### config.mk
export PLATFORM = ihp-sg13g2
export DESIGN_NAME = pipe_skid_reg
export DESIGN_NICKNAME = d
export VERILOG_FILES = /design/src/rtl/pipe_skid_reg_pkg.sv /design/src/rtl/pipe_sat_counter.sv /design/src/rtl/pipe_skid_reg.sv
export SDC_FILE = /design/constraint.sdc
export NUM_CORES = 1
export LEC_CHECK = 0
export BUFFER_PORTS_ARGS = -buffer_cell sg13g2_buf_2
export CORE_ASPECT_RATIO = 0.9
export CORE_MARGIN = 20
export CORE_UTILIZATION = 55
export CTS_BUF_LIST = sg13g2_buf_4
export CTS_CLUSTER_SIZE = 7
export DETAILED_ROUTE_END_ITERATION = 12
export MAX_ROUTING_LAYER = Metal4
export PLACE_DENSITY = 0.84
export SETUP_SLACK_MARGIN = 0.2
export SYNTH_ARGS = -nofsm -noshare
export SYNTH_HDL_FRONTEND = slang
export SYNTH_SLANG_ARGS = --single-unit
### constraint.sdc
create_clock -name clk -period 1.58 [get_ports clk]
set_input_delay 0.316 -clock clk [delete_from_list [all_inputs] [get_ports clk]]
set_output_delay 0.316 -clock clk [all_outputs]
set_load 0.03 [all_outputs]
### src/rtl/pipe_skid_reg_pkg.sv
// -----------------------------------------------------------------------------
// pipe_skid_reg_pkg
//   Shared pipeline definitions for the generic stage register:
//   - skid_state_t : occupancy state of a stage (EMPTY / BUSY / FULL). The
//                    encoding equals the number of held entries.
//   - NOP_ENCODING : default instruction word driven by an empty stage.
//   - occupancy_of : maps a state to its entry count.
// -----------------------------------------------------------------------------
package pipe_skid_reg_pkg;

  typedef enum logic [1:0] {
    EMPTY = 2'd0,
    BUSY  = 2'd1,
    FULL  = 2'd2
  } skid_state_t;

  localparam logic [31:0] NOP_ENCODING = 32'h0000_0000;

  // The state encoding is chosen so that it is directly the entry count.
  function automatic logic [1:0] occupancy_of(input skid_state_t s);
    return 2'(s);
  endfunction

endpackage

### src/rtl/pipe_sat_counter.sv
// -----------------------------------------------------------------------------
// pipe_sat_counter
//   Saturating up-counter for performance monitoring.
//   Ports:
//     clk    : clock, rising edge
//     rst_n  : asynchronous active-low reset, clears the count
//     inc    : count one event this cycle
//     clr    : synchronous clear, wins over inc
//     count  : current value; sticks at all-ones once reached
// -----------------------------------------------------------------------------
module pipe_sat_counter #(
  parameter int WIDTH = 16
) (
  input  logic             clk,
  input  logic             rst_n,
  input  logic             inc,
  input  logic             clr,
  output logic [WIDTH-1:0] count
);

  // NOTE: sequential state is written with non-blocking (<=) so every flop
  // samples pre-edge values; blocking assignments here make results depend on
  // process evaluation order.
  always_ff @(posedge clk or negedge rst_n) begin
    if (!rst_n) begin
      count <= '0;
    end else if (clr) begin
      count <= '0;
    end else if (inc && (count != '1)) begin
      count <= count + WIDTH'(1);
    end
  end

endmodule

### src/rtl/pipe_skid_reg.sv
// -----------------------------------------------------------------------------
// pipe_skid_reg
//   Generic pipeline-stage register with a valid/ready handshake and a
//   one-entry skid buffer. in_ready depends on registered state only, so the
//   ready path is cut at every stage boundary while back-to-back throughput
//   stays at one entry per cycle.
//   Ports:
//     clk, rst_n       : clock (rising edge), async active-low reset
//     flush            : synchronous bubble insertion, highest priority
//     clr_stats        : synchronous clear of stall_count
//     in_valid/in_ready: upstream handshake
//     in_data, in_ctrl, in_wr_addr, in_instruction : incoming entry
//     out_valid/out_ready : downstream handshake
//     out_data, out_ctrl, out_wr_addr, out_instruction : main entry; when
//                        empty ctrl/wr_addr read 0 and instruction reads NOP
//     occupancy        : entries held (0, 1 or 2)
//     stall_count      : saturating count of cycles with valid & !ready
// -----------------------------------------------------------------------------
module pipe_skid_reg
  import pipe_skid_reg_pkg::*;
#(
  parameter int                           DATA_WIDTH        = 64,
  parameter int                           CTRL_WIDTH        = 8,
  parameter int                           REG_ADDR_WIDTH    = 10,
  parameter int                           INSTRUCTION_WIDTH = 32,
  parameter logic [INSTRUCTION_WIDTH-1:0] NOP_INSTRUCTION   = INSTRUCTION_WIDTH'(NOP_ENCODING),
  parameter int                           STALL_CNT_WIDTH   = 16
) (
  input  logic                         clk,
  input  logic                         rst_n,
  input  logic                         flush,
  input  logic                         clr_stats,
  input  logic                         in_valid,
  output logic                         in_ready,
  input  logic [DATA_WIDTH-1:0]        in_data,
  input  logic [CTRL_WIDTH-1:0]        in_ctrl,
  input  logic [REG_ADDR_WIDTH-1:0]    in_wr_addr,
  input  logic [INSTRUCTION_WIDTH-1:0] in_instruction,
  output logic                         out_valid,
  input  logic                         out_ready,
  output logic [DATA_WIDTH-1:0]        out_data,
  output logic [CTRL_WIDTH-1:0]        out_ctrl,
  output logic [REG_ADDR_WIDTH-1:0]    out_wr_addr,
  output logic [INSTRUCTION_WIDTH-1:0] out_instruction,
  output logic [1:0]                   occupancy,
  output logic [STALL_CNT_WIDTH-1:0]   stall_count
);

  skid_state_t state, state_next;

  logic accept;
  logic emit;
  logic load_main_in;    // main <= incoming entry
  logic load_main_skid;  // main <= skid entry
  logic load_skid;       // skid <= incoming entry

  logic [DATA_WIDTH-1:0]        main_data,  skid_data;
  logic [CTRL_WIDTH-1:0]        main_ctrl,  skid_ctrl;
  logic [REG_ADDR_WIDTH-1:0]    main_addr,  skid_addr;
  logic [INSTRUCTION_WIDTH-1:0] main_instr, skid_instr;

  // Handshake: both flags are decoded from the registered state.
  assign in_ready  = (state != FULL);
  assign out_valid = (state != EMPTY);
  assign accept    = in_valid & in_ready;
  assign emit      = out_valid & out_ready;
  assign occupancy = occupancy_of(state);

  // ---------------------------------------------------------------------------
  // State register
  // ---------------------------------------------------------------------------
  always_ff @(posedge clk or negedge rst_n) begin
    if (!rst_n) begin
      state <= EMPTY;
    end else begin
      state <= state_next;
    end
  end

  // ---------------------------------------------------------------------------
  // Next state and load strobes
  // ---------------------------------------------------------------------------
  always_comb begin
    // NOTE: every output of this block is given a default first, so no path
    // leaves one unassigned and no latch is inferred.
    state_next     = state;
    load_main_in   = 1'b0;
    load_main_skid = 1'b0;
    load_skid      = 1'b0;

    unique case (state)
      EMPTY: begin
        if (accept) begin
          load_main_in = 1'b1;
          state_next   = BUSY;
        end
      end
      BUSY: begin
        if (accept && emit) begin
          load_main_in = 1'b1;
        end else if (accept) begin
          load_skid  = 1'b1;
          state_next = FULL;
        end else if (emit) begin
          state_next = EMPTY;
        end
      end
      FULL: begin
        if (emit) begin
          load_main_skid = 1'b1;
          state_next     = BUSY;
        end
      end
      default: state_next = EMPTY;
    endcase

    // Flush discards everything, including an entry accepted this cycle.
    if (flush) begin
      state_next     = EMPTY;
      load_main_in   = 1'b0;
      load_main_skid = 1'b0;
      load_skid      = 1'b0;
    end
  end

  // ---------------------------------------------------------------------------
  // Entry storage
  // ---------------------------------------------------------------------------
  // NOTE: datapath registers are often left without reset; these are reset
  // because the post-reset contents of out_* and of the skid entry are visible
  // behaviour of this stage.
  always_ff @(posedge clk or negedge rst_n) begin
    if (!rst_n) begin
      main_data  <= '0;
      main_ctrl  <= '0;
      main_addr  <= '0;
      main_instr <= NOP_INSTRUCTION;
    end else if (load_main_in) begin
      main_data  <= in_data;
      main_ctrl  <= in_ctrl;
      main_addr  <= in_wr_addr;
      main_instr <= in_instruction;
    end else if (load_main_skid) begin
      main_data  <= skid_data;
      main_ctrl  <= skid_ctrl;
      main_addr  <= skid_addr;
      main_instr <= skid_instr;
    end
  end

  always_ff @(posedge clk or negedge rst_n) begin
    if (!rst_n) begin
      skid_data  <= '0;
      skid_ctrl  <= '0;
      skid_addr  <= '0;
      skid_instr <= '0;
    end else if (load_skid) begin
      skid_data  <= in_data;
      skid_ctrl  <= in_ctrl;
      skid_addr  <= in_wr_addr;
      skid_instr <= in_instruction;
    end
  end

  // An empty stage must look like a bubble downstream: no write enables, no
  // destination, NOP instruction. The payload is left as-is (don't-care).
  assign out_data        = main_data;
  assign out_ctrl        = out_valid ? main_ctrl  : '0;
  assign out_wr_addr     = out_valid ? main_addr  : '0;
  assign out_instruction = out_valid ? main_instr : NOP_INSTRUCTION;

  // ---------------------------------------------------------------------------
  // Stall statistics
  // ---------------------------------------------------------------------------
  pipe_sat_counter #(
    .WIDTH (STALL_CNT_WIDTH)
  ) u_stall_cnt (
    .clk   (clk),
    .rst_n (rst_n),
    .inc   (out_valid & ~out_ready),
    .clr   (clr_stats),
    .count (stall_count)
  );

endmodule

### ihp-sg13g2_excerpts/config.mk
# Excerpt of ihp-sg13g2/config.mk
# A value set with ?= is a default, which the design's own settings replace.
export DONT_USE_CELLS += \
sg13g2_lgcp_1 \
sg13g2_sighold \
sg13g2_slgcp_1 \
sg13g2_dfrbp_2
export MIN_ROUTING_LAYER    ?= Metal2
export MAX_ROUTING_LAYER    ?= Metal5
### ihp-sg13g2_excerpts/tech.lef
# Excerpt of ihp-sg13g2/lef/sg13g2_tech.lef
LAYER Metal1
  TYPE ROUTING ;
  DIRECTION HORIZONTAL ;
  PITCH 0.42 ;
  WIDTH 0.16 ;
END Metal1
LAYER Metal2
  TYPE ROUTING ;
  DIRECTION VERTICAL ;
  PITCH 0.48 ;
  WIDTH 0.20 ;
END Metal2
LAYER Metal3
  TYPE ROUTING ;
  DIRECTION HORIZONTAL ;
  PITCH 0.42 ;
  WIDTH 0.20 ;
END Metal3
LAYER Metal4
  TYPE ROUTING ;
  DIRECTION VERTICAL ;
  PITCH 0.48 ;
  WIDTH 0.20 ;
END Metal4
LAYER Metal5
  TYPE ROUTING ;
  DIRECTION HORIZONTAL ;
  PITCH 0.42 ;
  WIDTH 0.20 ;
END Metal5
# Excerpt of ihp-sg13g2/lef/sg13g2_stdcell.lef
SITE CoreSite
  CLASS CORE ;
  SIZE 0.48 BY 3.78 ;
END CoreSite
### ihp-sg13g2_excerpts/setRC.tcl
# Excerpt of ihp-sg13g2/setRC.tcl
# Resistance in kohm and capacitance in pF, per um of wire. Final timing uses extracted values instead.
set_layer_rc -layer Metal2 -resistance 2.53519E-03 -capacitance 1.69121E-04
set_layer_rc -layer Metal3 -resistance 1.54329E-03 -capacitance 1.82832E-04
set_layer_rc -layer Metal4 -resistance 6.31424E-04 -capacitance 1.66454E-04
set_layer_rc -layer Metal5 -resistance 6.84051E-04 -capacitance 8.57431E-05
set_wire_rc -signal -resistance 2.07259E-03 -capacitance 1.73072E-04
set_wire_rc -clock -resistance 2.48603E-03 -capacitance 1.44812E-04
### ihp-sg13g2_excerpts/cells.lib
/* Excerpt of the cell library that the flow read, with its values unchanged. Cells: for some kinds
   of gate, the type with the most instances after synthesis of run 1. It also covers part of the
   worst setup path after synthesis of run 1. Some of that path's arcs have their delay table, with
   only the index points near the path's slews and loads. Further tables are examples, with their
   first few index points only. Other cells, attributes and tables are omitted. */
/* ihp-sg13g2/lib/sg13g2_stdcell_typ_1p20V_25C.lib */
library (sg13g2_stdcell_typ_1p20V_25C) {
  delay_model : table_lookup;
  capacitive_load_unit (1,pf);
  leakage_power_unit : "1pW";
  time_unit : "1ns";
  voltage_unit : "1V";
  input_threshold_pct_fall : 50;
  input_threshold_pct_rise : 50;
  nom_temperature : 25;
  nom_voltage : 1.2;
  output_threshold_pct_fall : 50;
  output_threshold_pct_rise : 50;
  slew_lower_threshold_pct_fall : 20;
  slew_lower_threshold_pct_rise : 20;
  slew_upper_threshold_pct_fall : 80;
  slew_upper_threshold_pct_rise : 80;
  operating_conditions (sg13g2_stdcell_typ_1p20V_25C) {
    process : 1;
    temperature : 25;
    voltage : 1.2;
  }
  power_lut_template (POWER_7x7ds1) {
    variable_1 : input_transition_time;
    variable_2 : total_output_net_capacitance;
  }
  lu_table_template (TIMING_DELAY_7x7ds1) {
    variable_1 : input_net_transition;
    variable_2 : total_output_net_capacitance;
  }
  power_lut_template (passive_POWER_7x1ds1) {
    variable_1 : input_transition_time;
  }
  cell (sg13g2_buf_8) {
    area : 23.5872;
    pin (X) {
      direction : "output";
      function : "A";
      timing () {
        related_pin : "A";
        timing_sense : positive_unate;
        timing_type : combinational;
        cell_rise (TIMING_DELAY_7x7ds1) {
          index_1 ("0.0186, 0.0966");
          index_2 ("0.001, 0.1872");
          values ( \
            "0.0558704, 0.128711", \
            "0.0936785, 0.167695" \
          );
        }
      }
    }
    pin (A) {
      direction : "input";
      capacitance : 0.00856578;
    }
  }
  cell (sg13g2_dfrbpq_1) {
    area : 48.9888;
    cell_leakage_power : 510.516;
    pin (Q) {
      direction : "output";
      function : "IQ";
    }
    pin (CLK) {
      direction : "input";
      capacitance : 0.00276968;
      internal_power () {
        rise_power (passive_POWER_7x1ds1) {
          index_1 ("0.0186, 0.0966, 0.174");
          values ( \
            "0.0110468, 0.0106605, 0.0106869" \
          );
        }
      }
    }
    pin (D) {
      direction : "input";
      capacitance : 0.00141962;
    }
    pin (RESET_B) {
      direction : "input";
      capacitance : 0.00508666;
    }
    ff (IQ,IQN) {
      clear : "RESET_B'";
      clocked_on : "CLK";
      next_state : "D";
    }
  }
  cell (sg13g2_inv_1) {
    area : 5.4432;
    cell_leakage_power : 63.0032;
    pin (Y) {
      direction : "output";
      function : "!(A)";
    }
    pin (A) {
      direction : "input";
      capacitance : 0.00286745;
    }
  }
  cell (sg13g2_mux2_1) {
    area : 18.144;
    cell_leakage_power : 246.339;
    pin (X) {
      direction : "output";
      function : "(!S*A0)+(S*A1)";
      internal_power () {
        related_pin : "S";
        rise_power (POWER_7x7ds1) {
          index_1 ("0.0186, 0.0966, 0.174");
          index_2 ("0.001, 0.0234, 0.039");
          values ( \
            "0.00907677, 0.00945737, 0.00948487", \
            "0.00898543, 0.00934673, 0.00940513", \
            "0.00895423, 0.00924473, 0.00930633" \
          );
        }
      }
    }
    pin (A0) {
      direction : "input";
      capacitance : 0.00278055;
    }
    pin (A1) {
      direction : "input";
      capacitance : 0.00288461;
    }
    pin (S) {
      direction : "input";
      capacitance : 0.00505031;
    }
  }
  cell (sg13g2_nand2b_1) {
    area : 9.072;
    pin (Y) {
      direction : "output";
      function : "!(!A_N*B)";
      timing () {
        related_pin : "B";
        timing_sense : negative_unate;
        timing_type : combinational;
        cell_fall (TIMING_DELAY_7x7ds1) {
          index_1 ("0.174, 0.3294, 0.6408");
          index_2 ("0.001, 0.0234, 0.039");
          values ( \
            "0.0754259, 0.198831, 0.266945", \
            "0.0940075, 0.24977, 0.326231", \
            "0.118875, 0.329258, 0.423382" \
          );
        }
      }
    }
    pin (A_N) {
      direction : "input";
      capacitance : 0.00224218;
    }
    pin (B) {
      direction : "input";
      capacitance : 0.00302537;
    }
  }
  cell (sg13g2_nor3_1) {
    area : 9.072;
    pin (Y) {
      direction : "output";
      function : "!(A+B+C)";
      timing () {
        related_pin : "C";
        timing_sense : negative_unate;
        timing_type : combinational;
        cell_rise (TIMING_DELAY_7x7ds1) {
          index_1 ("0.174, 0.3294");
          index_2 ("0.001, 0.0234, 0.039");
          values ( \
            "0.0963977, 0.315647, 0.452484", \
            "0.11943, 0.375461, 0.516709" \
          );
        }
      }
    }
    pin (A) {
      direction : "input";
      capacitance : 0.00301098;
    }
    pin (B) {
      direction : "input";
      capacitance : 0.00302226;
    }
    pin (C) {
      direction : "input";
      capacitance : 0.00289876;
    }
  }
  cell (sg13g2_o21ai_1) {
    area : 9.072;
    pin (Y) {
      direction : "output";
      function : "!((A1+A2)*B1)";
      timing () {
        related_pin : "A2";
        timing_sense : negative_unate;
        timing_type : combinational;
        cell_fall (TIMING_DELAY_7x7ds1) {
          index_1 ("0.0186, 0.0966");
          index_2 ("0.001, 0.0234");
          values ( \
            "0.0393224, 0.133673", \
            "0.0625656, 0.168741" \
          );
        }
      }
    }
    pin (A1) {
      direction : "input";
      capacitance : 0.00337155;
    }
    pin (A2) {
      direction : "input";
      capacitance : 0.0033406;
    }
    pin (B1) {
      direction : "input";
      capacitance : 0.00320963;
    }
  }
  cell (sg13g2_or2_1) {
    area : 9.072;
    pin (X) {
      direction : "output";
      function : "(A+B)";
      timing () {
        related_pin : "B";
        timing_sense : positive_unate;
        timing_type : combinational;
        cell_rise (TIMING_DELAY_7x7ds1) {
          index_1 ("0.0186, 0.0966");
          index_2 ("0.001, 0.0234");
          values ( \
            "0.0521907, 0.117816", \
            "0.0863646, 0.152687" \
          );
        }
      }
    }
    pin (A) {
      direction : "input";
      capacitance : 0.00246875;
    }
    pin (B) {
      direction : "input";
      capacitance : 0.00229712;
    }
  }
}
---- Word-level counts from Yosys, hierarchy flattened ----
Index checks and enable logic that the tools add are counted.
operators by class
  add/sub/neg operators ................... 1
  equal/unequal tests ..................... 8
  muxes and demuxes ....................... 30
  bitwise operators ....................... 4
  reduce and logical (&&, ||, !) cells .... 7
operator list
  operator                 count
  $mux W64                 2
  $mux W32                 3
  $mux W16                 2
  $mux W10                 3
  $mux W8                  3
  $add A16 B1 Y16 const B  1
  $ne A16 B16 Y1 const B   1
  $mux W2                  6
  $mux W1                  9
  $ne A3 B3 Y1 const B     3
  $pmux W2 S3              1
  $reduce_bool A2 Y1       3
  $ne A4 B4 Y1 const B     1
  $reduce_and A4 Y1        1
  $and A1 B1 Y1            3
  $eq A2 B1 Y1 const B     1
  $eq A2 B2 Y1 const B     1
  $logic_and A1 B1 Y1      2
  $logic_not A2 Y1         1
  $ne A2 B2 Y1 const B     1
  $pmux W1 S2              1
  $not A1 Y1               1
word-level totals
  bits in registers ....................... 246
  input port bits ......................... 120
  output and inout port bits .............. 134
  logic and storage cells ................. 60

---- Longest topological paths before layout ----
Gate-level depths: netlist of run 1.
  word-level depth ........................ 7
  mapped depth ............................ 9
  depth with buffers taken out ............ 5

---- By module ----
From an unflattened synthesis of run 1, not the netlist that was laid out.
unflattened totals
  cell total of the unflattened synthesis .. 901
  area total of the unflattened synthesis .. 19264.7 sq um
by module, submodules not included
  module            times used  cells each  area an instance (sq um)  sequential area each (sq um)
  pipe_skid_reg     1           812         17798.7                   11267.4
  pipe_sat_counter  1           89          1466.0                    783.8

---- Worst setup path after synthesis of run 1 ----
OpenSTA, ideal clock, no wires.
  path kind ............................... flip-flop to flip-flop
  start point ............................. register state[1] (netlist: occupancy[1])
  end point ............................... register main_addr[0]
  library setup time ...................... 0.122 ns
  arrival ................................. 1.169 ns
  required time ........................... 1.458 ns
  path slack .............................. 0.289 ns
  cell stages (with the launch flop) ...... 9
  path buffers ............................ 4
  clock period less this slack ............ 1.291 ns
  cell sequence ........................... dfrbpq_1 nand2b_1 nor3_1 buf_2 or2_1 buf_2 buf_8 buf_8 o21ai_1
between the ends
  longest elaborated chain between the ends .. 7
  elaborated cells on any way between the ends .. 17
  classes of those cells .................. 3 x eq/ne; 8 x mux; 2 x bitwise; 4 x reduce/logical
RTL lines
  element                                                RTL line              source
  start: declaration                                     pipe_skid_reg.sv:49   skid_state_t state, state_next;
  start signal: assignment                               pipe_skid_reg.sv:76   state <= state_next;
  $ne A2 B2 Y1 (*)                                       pipe_skid_reg.sv:63   assign in_ready = (state != FULL);
  net in_ready                                           pipe_skid_reg.sv:34   output logic in_ready,
  $and A1 B1 Y1 (*)                                      pipe_skid_reg.sv:65   assign accept = in_valid & in_ready;
  $logic_and A1 B1 Y1                                    pipe_skid_reg.sv:99   if (accept && emit) begin
  $mux W1                                                pipe_skid_reg.sv:99
  $pmux W1 S2 (*)                                        pipe_skid_reg.sv:91   unique case (state)
  $mux W1 (*)                                            pipe_skid_reg.sv:118  if (flush) begin
  $mux W10 / $reduce_bool A2 Y1 (equally long branches)  --
  end signal: assignment                                 pipe_skid_reg.sv:141  main_addr <= in_wr_addr;
  end signal: assignment                                 pipe_skid_reg.sv:146  main_addr <= skid_addr;
  end: declaration                                       pipe_skid_reg.sv:59   logic [REG_ADDR_WIDTH-1:0] main_addr, skid_addr;
The timed path passes the listed nets; every way through them passes the cells marked *.
A chain may end at the register's enable or synchronous reset.

---- Worst setup path after layout of run 1 ----
  start point ............................. register state[0] (netlist: occupancy[0])
  end point ............................... output out_instruction[26]
between the ends
  longest elaborated chain between the ends .. 2
RTL lines
  element             RTL line              source
  $reduce_bool A2 Y1  pipe_skid_reg.sv:64   assign out_valid = (state != EMPTY);
  $mux W32            pipe_skid_reg.sv:170  assign out_instruction = out_valid ? main_instr : NOP_INSTRUCTION;
  end: declaration    pipe_skid_reg.sv:44   output logic [INSTRUCTION_WIDTH-1:0] out_instruction,
Every way passes these cells.

---- The excerpt's cells in the synthesized netlist of run 1 ----
instances and area
  cell type                      count  total area (sq um)
  dfrbpq_1                       246    12051.2
  inv_1                          122    664.1
  mux2_1                         118    2141.0
  o21ai_1                        117    1061.4
  nor3_1                         9      81.6
  buf_8                          7      165.1
  nand2b_1                       4      36.3
  or2_1                          3      27.2
  types not in the excerpt (21)  298    2860.6
  total                          924    19088.6

---- Worst setup path after synthesis of run 1, arc by arc ----
OpenSTA, ideal clock, no wires.
launch
  path kind ............................... flip-flop to flip-flop
  clock arrival at the launching flip-flop .. 0.0000 ns
arc by arc
  cell type  pins      edges         slew at the input (ns)  fanout  load (pF)  cell delay (ns)  arrival at the output (ns)
  dfrbpq_1   CLK -> Q  rise -> rise  0.0000                  7       0.0467     0.2771           0.2771
  nand2b_1   B -> Y    rise -> fall  0.1963                  3       0.0359     0.2615           0.5386
  nor3_1     C -> Y    fall -> rise  0.2253                  1       0.0027     0.1212           0.6598
  buf_2      A -> X    rise -> rise  0.1053                  7       0.0165     0.1204           0.7802
  or2_1      B -> X    rise -> rise  0.0480                  1       0.0027     0.0700           0.8501
  buf_2      A -> X    rise -> rise  0.0230                  6       0.0220     0.0904           0.9405
  buf_8      A -> X    rise -> rise  0.0560                  10      0.0664     0.0998           1.0403
  buf_8      A -> X    rise -> rise  0.0473                  10      0.0353     0.0833           1.1236
  o21ai_1    A2 -> Y   rise -> fall  0.0321                  1       0.0014     0.0452           1.1688
at the end point
  arrival ................................. 1.1688 ns
  required time ........................... 1.4579 ns
  path slack .............................. 0.2892 ns

==> results of run 1 <==
routing by layer:
| metal | vias up | routed length [µm] |
|---|---|---|
| Metal5 | - | 0 |
| Metal4 | 0 | 1150 |
| Metal3 | 209 | 18900 |
| Metal2 | 3965 | 22500 |
| Metal1 | 4243 | - |
registers in the layout (all words and copies together) (netlist names):
name,flops
out_data,64
skid_data,64
main_instr,32
skid_instr,32
u_stall_cnt.count,16
main_addr,10
skid_addr,10
main_ctrl,8
skid_ctrl,8
occupancy,2
metrics by stage:
step	util [%]	cell area [µm²]	hold slack, ps
global route	70.8	24100	53.1
detailed placement	65.0	22100	291
global placement	65.0	22100	286
CTS	68.2	23200	57.4
finish	70.8	24100	99.6
floorplan	-	19100	279
power by group:
part           internal [mW]  switching [mW]  total [mW]
clock network           1.40            1.51        2.91
logic                   1.11            1.21        2.32
registers               10.1           0.434        10.5
total                   12.6            3.16        15.8
placed cells by master (no fill, tap or decap), types with 11 or more instances in the layout:
master	instances
buf_8	52
nor2_1	25
buf_4	65
inv_1	136
nand3_1	16
buf_1	91
a22oi_1	114
buf_2	262
a21oi_1	11
mux2_1	118
nor2_2	35
dfrbpq_1	244
o21ai_1	117
cell type report:
| type | instances | area, µm² | area share [%] |
|---|---|---|---|
| clock buffers | 57 | 827 | 3.43 |
| clock inverters | 27 | 176 | 0.730 |
| inverters | 122 | 670 | 2.78 |
| multi-input cells | 490 | 5830 | 24.2 |
| flip-flops and latches | 246 | 12100 | 50.0 |
| repair buffers | 417 | 4560 | 18.9 |
synthesized netlist by cell type (all sizes together):
master | n | area share, %
dfrbpq | 246 | 63
inv | 122 | 3.5
mux2 | 118 | 11
o21ai | 117 | 5.6
a22oi | 114 | 6.5
buf | 66 | 3.6
nor2 | 60 | 2.3
nand3 | 16 | 0.76
a21oi | 11 | 0.52
nor3 | 10 | 0.51
nand2 | 9 | 0.34
nor2b | 6 | 0.29
and4 | 4 | 0.30
nand2b | 4 | 0.19
nand4 | 4 | 0.23
and3 | 3 | 0.20
or2 | 3 | 0.14
and2 | 2 | 0.095
nor4 | 2 | 0.11
or3 | 2 | 0.14
or4 | 2 | 0.15
a21o | 1 | 0.067
a221oi | 1 | 0.076
nand3b | 1 | 0.067
worst max-delay path by stage:
stage	endpoint	cells past startpoint
finish	out_instruction[26]	5
global route	out_instruction[21]	5
CTS	out_wr_addr[9]	5
detailed placement	main_instr[15]	8
global placement	skid_data[48]	7
floorplan	main_addr[0]	8
logic make-up (layout without fill, tap and decap cells):
kind of cell / count (synthesis) / in the layout / share of synthesized area [%]
DFF: 246 / 246 / 63.1
AOI/OAI and AO/OA: 244 / 244 / 12.7
buffers and inverters: 188 / 623 / 7.13
and+or+nand+nor: 128 / 128 / 5.82
muxes: 118 / 118 / 11.2
repair_timing:
| action | in CTS | in global routing |
|---|---|---|
| resized for setup | 14 | 137 |
| gates cloned | 0 | 0 |
| setup buffers | 4 | 5 |
| endpoints found under the setup margin | 51 | 219 |
| pin swaps | 1 | 2 |
| hold endpoints to repair | 0 | 0 |
worst max-delay path: stages (launching register included):
cell	delay (ps)
dfrbpq_2	190
nor2_2	110
buf_8	140
buf_8	100
nor2_1	40
buf_2	120
==> results.txt, run 1 <==
Pre-CTS WS: 41.9 ps
Critical Path Sink Type: primary output
Crit path launch: occupancy[0]
Skew final: 20.1 ps
Max-fanout violation count: 0
Insertion delay to the later sink of the worst-skew pair: 380 ps
Final min period: 1410 ps
Placed Cells: 1,266
Metal3 usage: 16.7%
R2r worst-path depth: 8
Hold EP: occupancy[0]
Post-CTS Hold Buffers: 0
CP Data Required Time: 1260 ps
Number of port buffers: 253
Final std cells w/o fill: 1,359
VDD IR max: 0.0119 V
Htree depth: 3
Seq/Total Area, Yosys: 63.1%
First-pass GRT wire length: 62,200 µm
Via Count: 8,417
Die area: 51,200 µm²
Hold depth: 2
Most Crowded Layer GR: Metal2
Clock-pin slew on the worst setup and hold paths: 50 ps
Via density: 6.19
Drt first pass iters: 5
Post-detailed-route count of antenna-violating nets: 0
Clock tree sinks: 246
Hold Crit Class: in -> reg
Post-synth cell types: 29
Synthesized area per cell: 20.7 µm²
Remaining Overflow, GRT: 0
GP Congestion: 0.715
Initial DRC Count: 429
Final Hold Violating Endpoints: 0
WL per Instance: 31.3 µm
Area grow syn2layout: 26.3%
# fillers: 1,398
Reg2reg start: occupancy[1]
Max-slew headroom: 87.9%
TNS Setup: 0 ps
Arrival @ worst endpoint: 1090 ps
Fmax: 0.711 GHz
Largest net degree at the start of global routing: 9
# Taps: 0
Metal4 Use GR: 0.193%
CTS tree: built
Metal2 global-route usage: 24.7%
Nets: 1,448
Final Max Slew Viols: 0
Die Wd: 236 µm
Die height: 217 µm
Worst-Margin Slew: 303 ps
Status: complete, no violations
Cells after Synth: 924
DPL Wire Length: 32,100 µm
Core area: 34,100 µm²
Synthesized area: 19,100 µm²
Crit-path max FO: 8
Ys Warns: 1
DRC: 0
Starting density of the core: 56.1%
Final-report setup violation count: 0
Setup WS post-layout: 173 ps
Root buf cell: buf_4
Seq cells post-synth: 246
Power Density: 653 nW/µm²
Leak pwr: 827 nW
Total chip power: 15.8 mW
Hold Startpoint: flush
R2r endpoint: main_instr[20]
CP Class: reg -> out
Final WL: 42,600 µm
Max_cap viols: 0
RSZ-0062 raised after global routing: yes
Share of layout cells above drive strength 1: 32.2%
Final Cycle Share: 89.0%
CP startpoint kind: flip-flop
GRT Overall Usage: 14.1%
Boundary Pins: 254
Row count: 46
Initial antenna violation count: 0
Mapped Nets: 1,044
R2R setup slack: 260 ps
Bufs on Longest Clock Path: 3
Number of buffers created by CTS: 51
Ant diodes: 0
Number of global-route vias before repair: 8,756
No activity file was read; power rests on OpenSTA's default activity.
==> inputs of run 2 (changes only) <==
==> constraint.sdc (replaced) <==
create_clock -name clk -period 1.6 [get_ports clk]
set_input_delay 0.32 -clock clk [delete_from_list [all_inputs] [get_ports clk]]
set_output_delay 0.32 -clock clk [all_outputs]
set_load 0.03 [all_outputs]
==> results.txt, run 2 (same netlist as run 1, synthesis figures left out) <==
Clock-pin slew on the worst setup and hold paths: 50 ps (about the same)
Crit-path max FO: 8 (unchanged)
Die Wd: 236 µm (unchanged)
Arrival @ worst endpoint: 1090 ps (about the same)
Hold Crit Class: in -> reg (unchanged)
Post-CTS Hold Buffers: 0 (unchanged)
R2R setup slack: 240 ps (was 260 ps)
Row count: 46 (unchanged)
GP Congestion: 0.725 (was 0.715)
Slowest cell on the critical path: dfrbpq_2 (unchanged)
Ant diodes: 0 (unchanged)
Max-slew headroom: 90.0% (was 87.9%)
Insertion delay to the later sink of the worst-skew pair: 390 ps (was 380 ps)
Max-fanout violation count: 0 (unchanged)
DRC: 0 (unchanged)
Drt first pass iters: 5 (unchanged)
Placed Cells: 1,267 (was 1,266)
Pre-CTS WS: 86.5 ps (was 41.9 ps)
Final Hold Violating Endpoints: 0 (unchanged)
CP Data Required Time: 1280 ps (was 1260 ps)
Remaining Overflow, GRT: 0 (unchanged)
Hold EP: occupancy[0] (unchanged)
Total chip power: 15.5 mW (was 15.8 mW)
GRT Overall Usage: 14.3% (was 14.1%)
Nets: 1,450 (was 1,448)
Post-detailed-route count of antenna-violating nets: 0 (unchanged)
Status: complete, no violations (unchanged)
Critical Path Sink Type: primary output (unchanged)
VDD IR max: 0.0114 V (was 0.0119 V)
CP Class: reg -> out (unchanged)
CTS tree: built (unchanged)
WL per Instance: 31.3 µm (about the same)
Clock tree sinks: 246 (unchanged)
Final Cycle Share: 87.8%
Final std cells w/o fill: 1,362 (was 1,359)
Bufs on Longest Clock Path: 3 (unchanged)
RSZ-0062 raised after global routing: yes (unchanged)
# Taps: 0 (unchanged)
Final Max Slew Viols: 0 (unchanged)
R2r worst-path depth: 9 (was 8)
CP startpoint kind: flip-flop (unchanged)
Final-report setup violation count: 0 (unchanged)
Hold depth: 2 (unchanged)
TNS Setup: 0 ps (unchanged)
Max_cap viols: 0 (unchanged)
Area grow syn2layout: 24.8% (was 26.3%)
Worst-Margin Slew: 250 ps (was 303 ps)
Reg2reg start: occupancy[0] (was occupancy[1])
Via density: 6.17 (was 6.19)
Final WL: 42,600 µm (about the same)
Commonest cells after routing, fill and taps aside: buf_2, dfrbpq_1, inv_1 (unchanged)
Share of layout cells above drive strength 1: 30.4% (was 32.2%)
Setup WS post-layout: 194 ps (was 173 ps)
Root buf cell: buf_4 (unchanged)
Fmax: 0.711 GHz
WP buf/inv: 3 (unchanged)
Initial DRC Count: 456 (was 429)
Largest net degree at the start of global routing: 9 (unchanged)
Initial antenna violation count: 0 (unchanged)
DPL Wire Length: 32,200 µm (was 32,100 µm)
Number of buffers created by CTS: 50 (was 51)
Starting density of the core: 56.1% (unchanged)
Die area: 51,200 µm² (unchanged)
Die height: 217 µm (unchanged)
Crit-path cells: nor2_2 > buf_8 > buf_2 > nor2_1 > buf_2 (was nor2_2 > buf_8 > buf_8 > nor2_1 > buf_2)
Critical Path Most Common Cell: buf_2 (was buf_8)
Leak pwr: 833 nW (was 827 nW)
CP peak stage delay: 200 ps (was 190 ps)
Skew final: 22.4 ps (was 20.1 ps)
Number of global-route vias before repair: 8,837 (was 8,756)
R2r endpoint: main_addr[0] (was main_instr[20])
Core area: 34,100 µm² (unchanged)
Most common cell after layout, fill and taps aside: buf_2 (unchanged)
CP top delay family: buffers and inverters (unchanged)
Final min period: 1410 ps
Power Density: 649 nW/µm² (was 653 nW/µm²)
Number of port buffers: 253 (unchanged)
Boundary Pins: 254 (unchanged)
First-pass GRT wire length: 63,100 µm (was 62,200 µm)
Hold Startpoint: flush (unchanged)
Crit path depth: 5 (unchanged)
Via Count: 8,397 (was 8,417)
Htree depth: 3 (unchanged)
run 2: power by group:
part           switching (mW)  internal [mW]
registers               0.423           9.97
logic                    1.18           1.03
clock network            1.49           1.37
run 2: layout make-up:
type / count / area [µm²]
multi-input cells: 490 / 5770
fillers: 1425 / 10200
clock buffers: 57 / 827
inverters: 122 / 664
clock inverters: 27 / 161
flip-flops and latches: 246 / 12100
repair buffers: 420 / 4350
run 2: what timing repair did:
item / CTS / global route
setup buffers: 4 / 7
pin swaps: 1 / 4
endpoints found under the setup margin: 75 / 177
gates resized for setup: 35 / 48
run 2: stage by stage:
step	util (%)	hold WS, ps	cell area [µm²]
final	70.0	98.4	23800
after global placement	65.3	288	22200
after floorplan	-	279	19100
after global routing	70.0	56.0	23800
after CTS	69.0	67.7	23500
after detailed placement	65.3	291	22200
run 2: routing by layer:
| metal | vias to the layer above | track usage, % | wire length (µm) |
|---|---|---|---|
| Metal5 | - | - | 0 |
| Metal4 | 0 | 0.0335 | 1210 |
| Metal3 | 206 | 17.0 | 19100 |
| Metal2 | 3940 | 25.3 | 22300 |
| Metal1 | 4251 | - | - |
run 2: how the worst max path moves through the flow:
| stage | start | endpoint | slack (ps) |
|---|---|---|---|
| after floorplan | occupancy[1] | main_addr[0] | 310 |
| after global placement | in_valid | main_ctrl[6] | 100 |
| after detailed placement | out_ready | out_data[44] | 90 |
| after CTS | occupancy[1] | out_instruction[0] | 180 |
| after global routing | occupancy[0] | out_instruction[4] | 110 |
| final | occupancy[0] | out_instruction[19] | 190 |
==> inputs of run 3 (changes only) <==
--- a/config.mk
+++ b/config.mk
@@ -5,6 +5,7 @@
 export SDC_FILE = /design/constraint.sdc
 export NUM_CORES = 1
 export LEC_CHECK = 0
+export ABC_AREA = 1
 export BUFFER_PORTS_ARGS = -buffer_cell sg13g2_buf_2
 export CORE_ASPECT_RATIO = 0.9
 export CORE_MARGIN = 20
@@ -14,7 +15,6 @@
 export DETAILED_ROUTE_END_ITERATION = 12
 export MAX_ROUTING_LAYER = Metal4
 export PLACE_DENSITY = 0.84
-export SETUP_SLACK_MARGIN = 0.2
 export SYNTH_ARGS = -nofsm -noshare
 export SYNTH_HDL_FRONTEND = slang
 export SYNTH_SLANG_ARGS = --single-unit
==> results.txt, run 3 <==
Share of the synthesized area in the top cell type: 63.4% (was 63.1%)
Synthesized area: 19,000 µm² (was 19,100 µm²)
CP Data Required Time: 1870 ps (was 1280 ps)
Total chip power: 16.5 mW (was 15.5 mW)
DPL Wire Length: 32,600 µm (was 32,200 µm)
Skew final: 17.0 ps (was 22.4 ps)
Clock tree sinks: 246 (unchanged)
Final WL: 42,000 µm (was 42,600 µm)
GP Congestion: 0.715 (was 0.725)
Ant diodes: 0 (unchanged)
Multi-input gate area: 5740 µm² (was 5770 µm²)
Htree depth: 3 (unchanged)
GRT Overall Usage: 14.4% (was 14.3%)
Post-synth top cells: dfrbpq_1, inv_1, o21ai_1 (was dfrbpq_1, inv_1, mux2_1)
Insertion delay to the later sink of the worst-skew pair: 390 ps (about the same)
Crit-path cells: nand2_2 > nor3_2 > buf_1 > buf_1 > buf_1 > buf_1 > buf_1 > buf_1 > buf_1 > buf_1 > buf_1 > nand2_1 > inv_1 > nand2_1 > inv_1 > nor2_1 > nor3_1 > nand2_2 > nand2_2 (was nor2_2 > buf_8 > buf_2 > nor2_1 > buf_2)
Crit-path max FO: 3 (was 8)
Max-slew headroom: 90.3% (was 90.0%)
Via density: 5.97 (was 6.17)
Max-fanout violation count: 0 (unchanged)
Final Max Slew Viols: 0 (unchanged)
Setup WS post-layout: -38.3 ps (was 194 ps)
VDD IR max: 0.0145 V (was 0.0114 V)
Post-detailed-route count of antenna-violating nets: 0 (unchanged)
Fmax: 0.610 GHz (was 0.711 GHz)
Via Count: 8,495 (was 8,397)
WL per Instance: 29.5 µm (was 31.3 µm)
WL Metal3: 18,600 µm (was 19,100 µm)
Ys Warns: 1 (unchanged)
Synth area leader: dfrbpq_1 (unchanged)
Power Density: 697 nW/µm² (was 649 nW/µm²)
Top-count cell post-synth: dfrbpq_1 (unchanged)
Seq cells post-synth: 246 (unchanged)
Leak pwr: 775 nW (was 833 nW)
Fin util: 71.5% (was 70.0%)
Worst-Margin Slew: 242 ps (was 250 ps)
CTS tree: built (unchanged)
WP buf/inv: 11 (was 3)
Commonest cells after routing, fill and taps aside: buf_2, dfrbpq_1, inv_1 (unchanged)
Die height: 216 µm (was 217 µm)
Number of global-route vias before repair: 8,799 (was 8,837)
TNS Setup: -50.8 ps (was 0 ps)
Initial DRC Count: 470 (was 456)
Final Hold Violating Endpoints: 0 (unchanged)
Failing checks: negative setup slack
Die area: 51,000 µm² (was 51,200 µm²)
WL Metal2: 22,100 µm (was 22,300 µm)
Remaining Overflow, GRT: 0 (unchanged)
Root buf cell: buf_4 (unchanged)
Nets: 1,507 (was 1,450)
CP Class: reg -> reg (was reg -> out)
Core area: 33,200 µm² (was 34,100 µm²)
Boundary Pins: 254 (unchanged)
Pre-CTS WS: 13.7 ps (was 86.5 ps)
RSZ-0062 raised after global routing: yes (unchanged)
Cells after Synth: 950 (was 924)
Final-report setup violation count: 2 (was 0)
First-pass GRT wire length: 62,600 µm (was 63,100 µm)
DRC: 0 (unchanged)
Reg area: 12,100 µm² (about the same)
# fillers: 1,407 (was 1,425)
Drt first pass iters: 4 (was 5)
CP top delay family: buffers and inverters (unchanged)
Critical Path Most Common Cell: buf_1 (was buf_2)
Area grow syn2layout: 25.0% (was 24.8%)
Row count: 45 (was 46)
Top_reg_cell synth: dfrbpq_1 (unchanged)
Ranking of synthesized cells by area: dfrbpq_1, mux2_1, a22oi_1 (unchanged)
Seq/Total Area, Yosys: 63.4% (was 63.1%)
Synthesized area per cell: 20.0 µm² (was 20.7 µm²)
Final Cycle Share: 102% (was 87.8%)
Max_cap viols: 0 (unchanged)
Clock-pin slew on the worst setup and hold paths: 50 ps (about the same)
Initial antenna violation count: 0 (unchanged)
Metal4 Wirelength: 1270 µm (was 1210 µm)
Number of port buffers: 253 (unchanged)
Arrival @ worst endpoint: 1910 ps (was 1090 ps)
Slowest cell on the critical path: dfrbpq_2 (unchanged)
Starting density of the core: 57.2% (was 56.1%)
Post-synth cell types: 19 (was 29)
Hold slack final: 131 ps (was 98.4 ps)
Number of buffers created by CTS: 51 (was 50)
Share of layout cells above drive strength 1: 29.4% (was 30.4%)
CP peak stage delay: 210 ps (was 200 ps)
Die Wd: 236 µm (about the same)
Hold Crit Class: in -> reg (unchanged)
Mapped Nets: 1,070 (was 1,044)
Status: finished with violations (was complete, no violations)
CP startpoint kind: flip-flop (unchanged)
Bufs on Longest Clock Path: 3 (unchanged)
Largest net degree at the start of global routing: 9 (unchanged)
Final min period: 1640 ps (was 1410 ps)
# Taps: 0 (unchanged)
Critical Path Sink Type: flip-flop (was primary output)
Most common cell after layout, fill and taps aside: buf_2 (unchanged)
## run 3: cell types whose count changed in the layout (fill, tap and decap cells not counted), moves of 5 or more
cell     change
inv_2        +5
nand2_1      +5
nor2_2      -16
buf_8       -17
nor3_1       +8
buf_2        +8
nor2_1      +30
a21oi_1      -7
inv_1       +15
buf_1       +39
nand2_2     +25
nor2b_1      -5
## run 3: path summary, 6_finish.rpt
kind	endpoint	slack, ps	depth (start not counted)	start
max	u_stall_cnt.count[6]	-40	19	u_stall_cnt.count[1]
min	skid_instr[16]	130	2	in_instruction[16]
max reg2reg	u_stall_cnt.count[6]	-40	19	u_stall_cnt.count[1]
min reg2reg	out_data[19]	300	2	out_data[19]
max in group asynchronous	out_data[48]	860	4	rst_n
min in group asynchronous	skid_instr[19]	210	1	rst_n
## run 3: worst register-to-register path: stages (launching register included)
cell and delay, ps:
dfrbpq_2 210, nand2_2 70, nor3_2 100, buf_1 90, buf_1 70, buf_1 70
buf_1 60, buf_1 60, buf_1 70, buf_1 60, buf_1 70, buf_1 100
nand2_1 60, inv_1 80, nand2_1 60, inv_1 50, nor2_1 30, nor3_1 110
nand2_2 80, nand2_2 30
## run 3: metrics by stage
stage          cells  instance area [µm²]
2_1_floorplan    950                19000
3_3_place_gp    1304                22400
3_5_place_dp    1305                22400
4_1_cts         1394                23500
5_1_grt         1422                23700
6_report        1422                23700
## run 3: routing by layer
| metal | part of all wire (%) | track usage (%) | vias to the layer above |
|---|---|---|---|
| Metal3 | 44 | 16.6 | 193 |
| Metal4 | 3.0 | 0.243 | 0 |
| Metal5 | 0 | - | - |
| Metal2 | 53 | 25.7 | 3961 |
| Metal1 | - | - | 4341 |
## run 3: cells by family (layout without fill, tap and decap cells)
| family | count (synthesis) | in the layout | share of synthesized area [%] |
|---|---|---|---|
| compound gates | 236 | 236 | 12.4 |
| buf+inv | 201 | 673 | 6.48 |
| flops | 246 | 246 | 63.4 |
| mux | 114 | 114 | 10.9 |
| simple gates | 153 | 153 | 6.84 |
## run 3: power by group
group / total, mW / switching (mW) / internal (mW)
Clock: 2.90 / 1.52 / 1.38
Sequential: 11.0 / 0.525 / 10.4
Combinational: 2.69 / 1.50 / 1.19
## run 3: area by class of cell
type	instances	area share (%)
Sequential cell	246	50.8
Multi-Input combinational cell	503	24.2
Timing Repair Buffer	447	17.6
Clock buffer	57	3.48
Inverter	138	3.16
Clock inverter	31	0.810
## run 3: timing repair
item                       in CTS  in global routing
pin swaps                       0                  3
setup endpoints to repair      47                 67
hold buffers                    0                  0
resized for setup               6                 14
setup buffers                   1                 28
